[src/rtl/muller_c_pipe.sv]
// Clocked 4-phase Muller C-element micropipeline: NCH request channels are joined into one stage-0 C-element, which feeds STAGES stages of bundled data.
// Optional registered protocol checker is built only when MULLER_C_PIPE_PROTO_CHK_EN is defined.

module muller_c_stage #(
  parameter int DW = 16
) (
  input  logic          clock,
  input  logic          rst_n,
  input  logic          all_one,
  input  logic          all_zero,
  input  logic [DW-1:0] din,
  output logic          c,
  output logic [DW-1:0] d
);
  // Data is captured only on the 0->1 edge of c; on every other edge it holds.
  always_ff @(posedge clock or negedge rst_n) begin
    if (!rst_n) begin
      c <= 1'b0;
      d <= '0;
    end else if (all_one) begin
      c <= 1'b1;
      if (!c) d <= din;
    end else if (all_zero) begin
      c <= 1'b0;
    end
  end
endmodule

module muller_c_pipe #(
  parameter int STAGES = 4,
  parameter int WIDTH  = 8,
  parameter int NCH    = 2
) (
  input  logic                 clock,
  input  logic                 rst_n,
  input  logic [NCH-1:0]       in_req,
  output logic                 in_ack,
  input  logic [NCH*WIDTH-1:0] in_data,
  output logic                 out_req,
  input  logic                 out_ack,
  output logic [NCH*WIDTH-1:0] out_data,
  output logic                 proto_err
);
  localparam int DW = NCH * WIDTH;

  logic [STAGES-1:0]         c;
  logic [STAGES-1:0]         fwd_one, fwd_zero, bwd_n;
  logic [STAGES-1:0]         all_one, all_zero;
  logic [STAGES-1:0][DW-1:0] d, din;

  // A stage fires high when every input is 1 and low when every input is 0.
  assign all_one  = fwd_one & bwd_n;
  assign all_zero = fwd_zero & ~bwd_n;

  for (genvar i = 0; i < STAGES; i++) begin : g_stg
    if (i == 0) begin : g_head
      assign fwd_one[i]  = &in_req;
      assign fwd_zero[i] = ~|in_req;
      assign din[i]      = in_data;
    end else begin : g_body
      assign fwd_one[i]  = c[i-1];
      assign fwd_zero[i] = ~c[i-1];
      assign din[i]      = d[i-1];
    end
    if (i == STAGES-1) begin : g_tail
      assign bwd_n[i] = ~out_ack;
    end else begin : g_mid
      assign bwd_n[i] = ~c[i+1];
    end
    muller_c_stage #(.DW(DW)) u_stg (
      .clock    (clock),
      .rst_n    (rst_n),
      .all_one  (all_one[i]),
      .all_zero (all_zero[i]),
      .din      (din[i]),
      .c        (c[i]),
      .d        (d[i])
    );
  end

  assign in_ack   = c[0];
  assign out_req  = c[STAGES-1];
  assign out_data = d[STAGES-1];

`ifdef MULLER_C_PIPE_PROTO_CHK_EN
  logic [NCH-1:0] req_q, data_chg;
  logic [DW-1:0]  data_q;
  logic           ack_q, armed, err;
  logic           viol_req, viol_data, viol_ack;

  for (genvar k = 0; k < NCH; k++) begin : g_chg
    assign data_chg[k] = in_data[k*WIDTH +: WIDTH] != data_q[k*WIDTH +: WIDTH];
  end

  // A request may only move while it equals in_ack; out_ack may only move while it differs from out_req.
  assign viol_req  = |((in_req ^ req_q) & (req_q ^ {NCH{in_ack}}));
  assign viol_data = |(data_chg & req_q & ~{NCH{in_ack}});
  assign viol_ack  = (out_ack ^ ack_q) & ~(ack_q ^ out_req);

  always_ff @(posedge clock or negedge rst_n) begin
    if (!rst_n) begin
      req_q  <= '0;
      data_q <= '0;
      ack_q  <= 1'b0;
      armed  <= 1'b0;
      err    <= 1'b0;
    end else begin
      req_q  <= in_req;
      data_q <= in_data;
      ack_q  <= out_ack;
      armed  <= 1'b1;
      if (armed && (viol_req || viol_data || viol_ack)) err <= 1'b1;
    end
  end

  assign proto_err = err;
`else
  assign proto_err = 1'b0;
`endif

endmodule
[config.mk]
export PLATFORM = asap7
export DESIGN_NAME = muller_c_pipe
export DESIGN_NICKNAME = d
export VERILOG_FILES = /design/src/rtl/muller_c_pipe.sv
export SDC_FILE = /design/constraint.sdc
export NUM_CORES = 1
export LEC_CHECK = 0
export BUFFER_PORTS_ARGS = -buffer_cell BUFx2_ASAP7_75t_R
export CAP_MARGIN = 10
export CELL_PAD_IN_SITES_DETAIL_PLACEMENT = 0
export CELL_PAD_IN_SITES_GLOBAL_PLACEMENT = 1
export CORE_AREA = 1.5 1.5 10.8 12.9
export CORNER = BC
export DETAILED_ROUTE_END_ITERATION = 8
export DIE_AREA = 0 0 12.3 14.4
export GPL_TIMING_DRIVEN = 0
export PLACE_DENSITY_LB_ADDON = 0.1
export SYNTH_ARGS = -nofsm -noshare
export SYNTH_HDL_FRONTEND = slang
export SYNTH_HIERARCHICAL = 1
export SYNTH_MINIMUM_KEEP_SIZE = 0
export SYNTH_SLANG_ARGS = --single-unit
[constraint.sdc]
# times in ps, capacitances in fF
create_clock -name clock -period 195 [get_ports clock]
set_input_delay 58.5 -clock clock [delete_from_list [all_inputs] [get_ports clock]]
set_output_delay 58.5 -clock clock [all_outputs]
set_load 5 [all_outputs]
==> results of run 1 <==
-- through the flow --
step                      hold WS (ps)  worst slack (ps)  area (um2)
final                             23.3              7.99        58.6
after global routing              20.4             0.752        58.6
after CTS                         22.3             0.107        58.9
after detailed placement          49.3              6.17        56.5
after global placement            49.1              6.63        56.5
after floorplan                   41.6              6.51        51.4
-- how the worst min path moves through the flow --
stage	endpoint
6_report	g_stg[0].u_stg/d[1]
5_1_grt	g_stg[0].u_stg/d[12]
4_1_cts	g_stg[0].u_stg/d[12]
3_5_place_dp	g_stg[3].u_stg/d[0]
3_3_place_gp	g_stg[3].u_stg/d[0]
2_1_floorplan	g_stg[0].u_stg/c
-- final cells by class --
| cell class | instances | area (um2) |
|---|---|---|
| Sequential cell | 68 | 25.8 |
| Buffer | 19 | 3.31 |
| Inverter | 74 | 3.34 |
| Fill cell | 614 | 44.2 |
| Clock inverter | 2 | 0.146 |
| Multi-Input combinational cell | 144 | 15.5 |
| Tap cell | 82 | 2.39 |
| Tie cell | 69 | 3.02 |
| Clock buffer | 14 | 1.91 |
| Timing Repair Buffer | 42 | 3.27 |
-- logic make-up after synthesis --
kind of cell | count (synthesis) | synth area share
DFF | 68 | 0.531
buffers and inverters | 95 | 0.146
other | 5 | 0.00450
and+or+nand+nor | 12 | 0.0303
AOI/OAI and AO/OA | 132 | 0.288
-- cells in the final DEF (no fill, tap or decap) --
| cell | count |
|---|---|
| BUFx12 | 2 |
| BUFx4f | 1 |
| AO21x1 | 28 |
| BUFx4 | 9 |
| AOI21x1 | 64 |
| INVx2 | 3 |
| TIEHIx1 | 68 |
| NOR3x1 | 1 |
| INVx3 | 4 |
| NOR2x1 | 3 |
| AND3x4 | 1 |
| BUFx2 | 37 |
| AND2x4 | 4 |
| AO21x2 | 40 |
| BUFx12f | 6 |
| TIELOx1 | 1 |
| DFFASRHQNx1 | 68 |
| AND2x2 | 3 |
| BUFx8 | 7 |
| INVx1 | 69 |
| BUFx3 | 7 |
| BUFx6f | 6 |
-- per-layer routing --
metal / wire length, um / track usage
M2: 251 / 0.0971
M3: 295 / 0.0940
M4: 35 / 0.0178
M5: 25 / 0.0268
M6: 0 / 0
M7: 0 / 0
-- worst max-delay path: cells and delay by family (launching register included) --
family          cells  cell delay [ps]
flops               1               48
compound gates      1               15
buf+inv             5               70
simple gates        2               36
-- registers in the layout (all words and copies together) (netlist names) --
signal,cells
g_stg.u_stg/d,64
g_stg.u_stg/c,4
-- report_power, final --
part	switching [W]	internal (W)
sequential	0.000182	0.000843
combinational	0.000656	0.000642
clock	0.000181	0.000252
total	0.00102	0.00174
-- repair_timing --
action / 4_1_cts / 5_1_grt
endpoints found under the setup margin: 2 / 11
pin swaps: 0 / 1
gates resized for setup: 10 / 3
setup buffers: 2 / 2
hold buffers: 0 / 0
hold endpoints to repair: 0 / 0
==> flow_summary.toml, run 1 <==
[cts]
htree_num_levels = 3
clock-sinks = 68
cts_tree = "done"
clkLatencyLatePin_ps = 46
cts-root-buf = "BUFx4"
cts.reportedPaths.clkPinSlew_ps = 16
cts_max_path_buffers = 2
numCtsBuffers = 9

[cells_and_area]
post-route-util = 0.570
syn_to_final_growth_pct = 20.8
drive_above_1_share = 0.301
fin_cells = 514
fin_nets = 448
n_antenna_cell = 0

[placement]
dp_hpwl_um = 492
dp.cells = 496
place.gp.congestion = 0.518
port_buffers = 38

[synth]
async_flop_share = 1.00
synthTopCellsByCount = "INVx1 (72), DFFASRHQNx1 (68), AOI21x1 (64)"
synth_top_area_cell = "DFFASRHQNx1"
synth_top_area_frac = 0.531
ys_ff_latch = 68
synth_area_leaders = "DFFASRHQNx1 (53%), AOI21x1 (15%), AO21x2 (8.4%)"
yosys_warnings = 36
yosysMostFrequentCell = "INVx1"
synthCells = 312
yosysUniqueCellTypes = 19
netlist_area_um2 = 48.6
ys.flop_type = "DFFASRHQNx1"
syn_avg_cell_area_um2 = 0.156
seq_area_frac_synth = 0.531

[pwr]
p_total_w = 0.00276
power.density_nw_per_um2 = 47000
max-vdd-ir-drop_mv = 12.9
p_leak_nw = 24.1

[die]
dieArea_um2 = 177
coreArea_um2 = 103
ios = 40
die_w_um = 12.3
die_h_um = 14.4
rows = 41
start_util = 0.472

[drt]
routed_wl_um = 607
wire_per_inst_um = 1.18
dr.pass1.iters = 3
vias = 2601
avgViaCountPerCell = 5.06
drt_iter0_markers = 60
antenna_left = 0
drc_errors = 0

[worst_setup_path]
crit_top_cell = "BUFx12f"
regToRegSetupSlack_ps = 8
reg2reg_to = "g_stg[1].u_stg/d[10]"
worstSetupEndpoint = "g_stg[1].u_stg/d[10]"
slowest_stage = "DFFASRHQNx1"
ff2ff_path_depth = 8
path_class = "flop to flop"
cp_cell_sequence = "BUFx12f, INVx1, INVx2, AND2x2, BUFx6f, AND2x4, BUFx12f, AO21x2"
r2r-start = "g_stg[2].u_stg/c"
crit_path_start_kind = "flop"
cp.required_ps = 227
worst_setup_path_end_kind = "flop"
critPathLaunch = "g_stg[2].u_stg/c"
max_stage_delay_ps = 48
worstPathArrival_ps = 219
cp_max_fo = 10

[min_path]
min_path_type = "primary input to flop"
holdPathStages = 2
worstHoldStart = "in_data[1]"

[timing]
tightest_slew_ps = 229
tns_ps = 0
setup_viol = 0
slew_viol_final = 0
fmax_mhz = 5350
rsz0062_at_grt = "false"
fin_crit_ps = 187
fin_skew_ps = 2.32
period_share = 0.959
hold_viol_final = 0
slew_headroom = 0.283

[global_routing]
grt_max_degree = 69
gr-total-overflow = 0
grt_pass1_wl_um = 1110
grt_usage = 0.0478
grt_pass1_vias = 2575

[job]
max_cap_violations = 0

[run_status]
status = "finished, final reports clean"
Note: power is estimated with default switching activity, not from simulation.
==> run 2: changes to the inputs <==
- ABC_AREA: unset -> 1
- CORE_AREA: 1.5 1.5 10.8 12.9 -> 1.5 1.5 12.4 14.7
- DIE_AREA: 0 0 12.3 14.4 -> 0 0 13.9 16.2
- SETUP_SLACK_MARGIN: unset -> 10.0
==> run 2 against run 1 <==
  * Count of clock-buffer cells in the layout up 1
  * Area after synthesis up 42%
  * Non-clock buffer count up 24
  * Clock power down 4.8%
  * Register-to-register slack better by 9 ps
  * Critical path type is now flop to primary output
==> flow_summary.toml, run 2 <==
[global_routing]
grt_pass1_vias = 3378
grt_max_degree = 69
gr-total-overflow = 0
grt_pass1_wl_um = 1530
grt_usage = 0.0508

[job]
max_cap_violations = 0

[synth]
async_flop_share = 1.00
synth_area_leaders = "DFFASRHQNx1 (37%), NAND3x1 (15%), NAND2x2 (12%)"
synth_top_area_frac = 0.375
yosysMostFrequentCell = "INVx1"
yosysUniqueCellTypes = 18
ys.flop_type = "DFFASRHQNx1"
synth_top_area_cell = "DFFASRHQNx1"
ys_ff_latch = 68
synthTopCellsByCount = "INVx1 (80), DFFASRHQNx1 (68), AOI21x1 (64), NAND3x1 (64)"
syn_avg_cell_area_um2 = 0.153
netlist_area_um2 = 68.8
yosys_warnings = 36
seq_area_frac_synth = 0.375
synthCells = 449

[worst_setup_path]
slowest_stage = "DFFASRHQNx1"
critPathLaunch = "g_stg[3].u_stg/c"
cp_cell_sequence = "BUFx6f, INVx5, BUFx6f"
path_class = "flop to primary output"
worstSetupPathDepth = 3
crit_path_start_kind = "flop"
ff2ff_path_depth = 10
max_stage_delay_ps = 43
crit_top_cell = "BUFx6f"
path_buf_inv = 3
cp.required_ps = 137
r2r-start = "g_stg[0].u_stg/c"
regToRegSetupSlack_ps = 17
critical_path.top_delay_family = "flip-flops"
worstPathArrival_ps = 125
worst_setup_path_end_kind = "primary output"
cp_max_fo = 2
worstSetupEndpoint = "out_req"
reg2reg_to = "g_stg[1].u_stg/d[6]"

[drt]
drc_errors = 0
wire_per_inst_um = 1.22
wl_m3_um = 461
drt_iter0_markers = 40
m2Wirelength_um = 291
dr.pass1.iters = 2
vias = 3292
avgViaCountPerCell = 4.87
antenna_left = 0
routed_wl_um = 826
m4_length_um = 47

[pwr]
max-vdd-ir-drop_mv = 19.8
p_sw_w = 0.00170
p_leak_nw = 42.2
power_frac_clock = 0.108
swShare = 0.448
power.density_nw_per_um2 = 47100
seq_power_share = 0.277
p_int_w = 0.00209
p_comb_frac = 0.615

[timing]
rsz0062_at_grt = "true"
period_share = 0.939
finalWorstSetupSlack_ps = 11.9
fin_crit_ps = 183
tightest_slew_ps = 239
slew_headroom = 0.253
hold_viol_final = 0
holdWs_ps = 29.0
fin_skew_ps = 3.01
fmax_mhz = 5460
setup_viol = 0
tns_ps = 0
slew_viol_final = 0

[die]
dieArea_um2 = 225
ios = 40
die_w_um = 13.9
rows = 48
die_h_um = 16.2
coreArea_um2 = 141
start_util = 0.489

[placement]
postPlaceCellArea_um2 = 77.1
dp_hpwl_um = 661
port_buffers = 38
post-place-ws_ps = 17.2
place.gp.congestion = 0.485

[cells_and_area]
layout_common_cells = "INVx1 (76), DFFASRHQNx1 (68), TIEHIx1 (68)"
n_antenna_cell = 0
largest_reg_flops = 64
drive_above_1_share = 0.381
final_common_cell = "INVx1"
fin_nets = 597
final_area_um2 = 80.6
post-route-util = 0.573
largestRegisters = "g_stg.u_stg/d (64), g_stg.u_stg/c (4)"
regMostFlops = "g_stg.u_stg/d"
syn_to_final_growth_pct = 17.2

[cts]
clock-sinks = 68
htree_num_levels = 3
clkLatencyLatePin_ps = 46
cts_tree = "done"
cts-root-buf = "BUFx4"
cts.reportedPaths.clkPinSlew_ps = 16
numCtsBuffers = 9
cts_max_path_buffers = 2

[min_path]
worstHoldStart = "in_data[15]"
min_path_type = "primary input to flop"

[run_status]
status = "finished, final reports clean"
[run 2: worst register-to-register path, stage by stage, from the launching register on]
cell and delay (ps):
DFFASRHQNx1 43, BUFx6f 15, INVx4 5, BUFx3 12, BUFx3 14, AND2x4 15
BUFx12f 15, BUFx12f 16, AOI21x1 14, INVx2 8, NAND2x2 7
[run 2: routing by layer]
layer / up-vias / share of wire / track usage
M7: - / 0 / 0
M6: 0 / 0 / 0
M5: 0 / 0.031 / 0.0203
M4: 26 / 0.057 / 0.0192
M3: 69 / 0.56 / 0.111
M2: 1706 / 0.35 / 0.0961
M1: 1491 / - / -
[run 2: how the worst min path moves through the flow]
stage                                 endpoint  slack (ps)  cells past startpoint
after CTS                 g_stg[0].u_stg/d[15]          26                      3
after floorplan               g_stg[0].u_stg/c          42                      0
after global routing      g_stg[0].u_stg/d[12]          26                      3
final                     g_stg[0].u_stg/d[15]          29                      3
after global placement    g_stg[3].u_stg/d[12]          47                      3
after detailed placement  g_stg[0].u_stg/d[12]          47                      3
[run 2: what timing repair did]
| item | CTS | global route |
|---|---|---|
| hold buffers | 0 | 0 |
| gates resized for setup | 13 | 6 |
| endpoints found under the setup margin | 2 | 37 |
| pin swaps | 0 | 1 |
| setup buffers | 4 | 10 |
[run 2: cell type report]
type | instances | area [um2]
buffer | 33 | 8.00
clock buffer | 15 | 1.88
fill | 766 | 60.0
inverter | 138 | 7.04
multi-input combinational | 205 | 27.9
sequential | 68 | 25.8
tap | 96 | 2.80
tie | 69 | 3.02
timing repair buffer | 52 | 4.18
[run 2: cells by family (layout without fill, tap and decap cells)]
family | count (synthesis) | in the layout | share of synthesized area
buf+inv | 171 | 238 | 0.217
simple gates | 137 | 137 | 0.291
compound gates | 68 | 68 | 0.114
flops | 68 | 68 | 0.375
other cells | 5 | 69 | 0.00318
[run 2: power groups by stage]
stage | logic [W] | clock network (W) | registers [W]
2_1_floorplan | 0.00206 | 0 | 0.00106
3_3_place_gp | 0.00224 | 0 | 0.00107
3_5_place_dp | 0.00225 | 0 | 0.00107
4_1_cts | 0.00230 | 0.000422 | 0.00106
5_1_grt | 0.00245 | 0.000439 | 0.00107
6_report | 0.00233 | 0.000412 | 0.00105
[run 2: per-stage QoR]
| stage | power [W] | cells |
|---|---|---|
| global route | 0.00396 | 676 |
| CTS | 0.00378 | 666 |
| floorplan | 0.00312 | 513 |
| global placement | 0.00330 | 647 |
| finish | 0.00380 | 676 |
| detailed placement | 0.00332 | 647 |
==> run 3: changes to the inputs <==
- ABC_AREA: 1 -> 0
- CORE_AREA: 1.5 1.5 12.4 14.7 -> 1.5 1.5 10.8 12.9
- DIE_AREA: 0 0 13.9 16.2 -> 0 0 12.3 14.4
==> run 3 against run 2 <==
  * Sequential power barely moved
  * Die area fell by 21%
  * Non-clock buffer count fell by 16
  * Wire length fell by 28%
  * Clock power fell by 11%
  * Largest power group unchanged
  * Maximum frequency fell by 2.4%
  * Setup slack got worse by 4.4 ps
  * Clock skew fell by 0.51 ps
  * Total power fell by 27%
  * Sequential share of layout area rose by 11 points
==> flow_summary.toml, run 3 (same netlist as run 1, synthesis figures left out) <==
[run_status]
status = "finished, final reports clean"

[die]
die_h_um = 14.4
dieArea_um2 = 177
die_w_um = 12.3
rows = 41
start_util = 0.472
coreArea_um2 = 103
ios = 40

[cts]
htree_num_levels = 3
cts-root-buf = "BUFx4"
cts_tree = "done"
clock-sinks = 68
cts_max_path_buffers = 2
clkLatencyLatePin_ps = 46
postCtsHoldBufs = 0
cts.reportedPaths.clkPinSlew_ps = 15
numCtsBuffers = 9

[cells_and_area]
fin_nets = 456
regMostFlops = "g_stg.u_stg/d"
syn_to_final_growth_pct = 22.3
n_antenna_cell = 0
layout_common_cells = "INVx1 (69), DFFASRHQNx1 (68), TIEHIx1 (68)"
final_common_cell = "INVx1"
largestRegisters = "g_stg.u_stg/d (64), g_stg.u_stg/c (4)"
drive_above_1_share = 0.311
fin_cells = 520
largest_reg_flops = 64

[pwr]
p_sw_w = 0.00102
max-vdd-ir-drop_mv = 11.8
power_frac_clock = 0.133
swShare = 0.368
power.density_nw_per_um2 = 46600
p_comb_frac = 0.499
seq_power_share = 0.368
p_leak_nw = 24.9
p_int_w = 0.00175

[global_routing]
gr-total-overflow = 0
grt_pass1_wl_um = 1080
grt_pass1_vias = 2549
grt_max_degree = 69
grt_usage = 0.0460

[worst_setup_path]
cp_cell_sequence = "BUFx12, INVx5, BUFx6f"
critPathLaunch = "g_stg[3].u_stg/c"
cp.required_ps = 137
regToRegSetupSlack_ps = 17
max_stage_delay_ps = 43
slowest_stage = "DFFASRHQNx1"
path_buf_inv = 3
critical_path.top_delay_family = "flip-flops"
worst_setup_path_end_kind = "primary output"
cp_max_fo = 2
worstPathArrival_ps = 129
r2r-start = "g_stg[2].u_stg/c"
path_class = "flop to primary output"
crit_path_start_kind = "flop"
reg2reg_to = "g_stg[1].u_stg/d[3]"
ff2ff_path_depth = 8

[timing]
fin_skew_ps = 2.51
tns_ps = 0
setup_viol = 0
tightest_slew_ps = 224
period_share = 0.962
slew_viol_final = 0
fmax_mhz = 5330
fin_crit_ps = 188
hold_viol_final = 0
slew_headroom = 0.300
rsz0062_at_grt = "true"

[min_path]
worstHoldStart = "in_data[1]"
holdPathStages = 2
whs_endpoint = "g_stg[0].u_stg/d[1]"
min_path_type = "primary input to flop"

[drt]
dr.pass1.iters = 3
wire_per_inst_um = 1.15
drt_iter0_markers = 29
routed_wl_um = 598
vias = 2585
m2Wirelength_um = 242
drc_errors = 0
avgViaCountPerCell = 4.97
wl_m3_um = 291
m4_length_um = 40
antenna_left = 0

[placement]
dp_hpwl_um = 488
dp.cells = 496
place.gp.congestion = 0.507
port_buffers = 38

[job]
max_cap_violations = 0
run 3: cell types whose count changed in the layout (fill, tap and decap cells not counted), moves of 9 or more:
cell and change:
NAND3x1 -64, NAND2x2 -56, AO21x1 +24, AO21x2 +40, NAND2x1 -9, BUFx12f -24, INVx2 -56
run 3: repair_timing:
item | in CTS | in global routing
hold endpoints to repair | 0 | 0
setup buffers | 5 | 5
pin swaps | 1 | 1
gates resized for setup | 20 | 0
setup endpoints to repair | 29 | 32
run 3: power groups by stage:
stage	clock network (W)	logic, W	registers [W]
final	0.000367	0.00138	0.00102
after CTS	0.000373	0.00137	0.00102
after global placement	0	0.00131	0.00104
after global routing	0.000388	0.00146	0.00104
after floorplan	0	0.00117	0.00103
after detailed placement	0	0.00131	0.00105
run 3: layer usage:
| layer | global-route usage | share of wire |
|---|---|---|
| M2 | 0.0916 | 0.40 |
| M3 | 0.0928 | 0.49 |
| M4 | 0.0174 | 0.067 |
| M5 | 0.0245 | 0.040 |
| M6 | 0 | 0 |
| M7 | 0 | 0 |
run 3: layout make-up:
cell class              instances  area, um2
fillers                       614       43.4
flip-flops and latches         68       25.8
multi-input cells             144       15.5
repair buffers                 48       3.91
plain buffers                  21       3.75
inverters                      74       3.41
tie cells                      69       3.02
well taps                      82       2.39
clock buffers                  13       1.57
clock inverters                 1     0.0729
run 3: worst max path at each step:
stage	depth (start not counted)	to	slack (ps)
finish	3	out_req	7
CTS	3	in_ack	7
floorplan	7	g_stg[2].u_stg/d[10]	14
detailed placement	8	g_stg[0].u_stg/d[11]	6
global route	3	out_req	2
global placement	8	g_stg[0].u_stg/d[11]	7
run 3: worst register-to-register path, delay by kind of cell (launching register included):
kind                   cells  stage delay [ps]
buffers and inverters      5               78
DFF                        1               43
AOI/OAI and AO/OA          2               26
and+or+nand+nor            1               18
run 3: through the flow:
stage | cell area [um2] | util | power [W] | hold WS, ps | worst slack, ps
floorplan | 51.4 | - | 0.00220 | 41.6 | 14.0
global placement | 56.5 | 0.550 | 0.00235 | 49.0 | 7.12
detailed placement | 56.5 | 0.550 | 0.00236 | 49.3 | 6.31
CTS | 58.9 | 0.573 | 0.00276 | 23.2 | 7.18
global route | 59.4 | 0.577 | 0.00288 | 21.8 | 1.98
finish | 59.4 | 0.577 | 0.00277 | 24.3 | 7.49
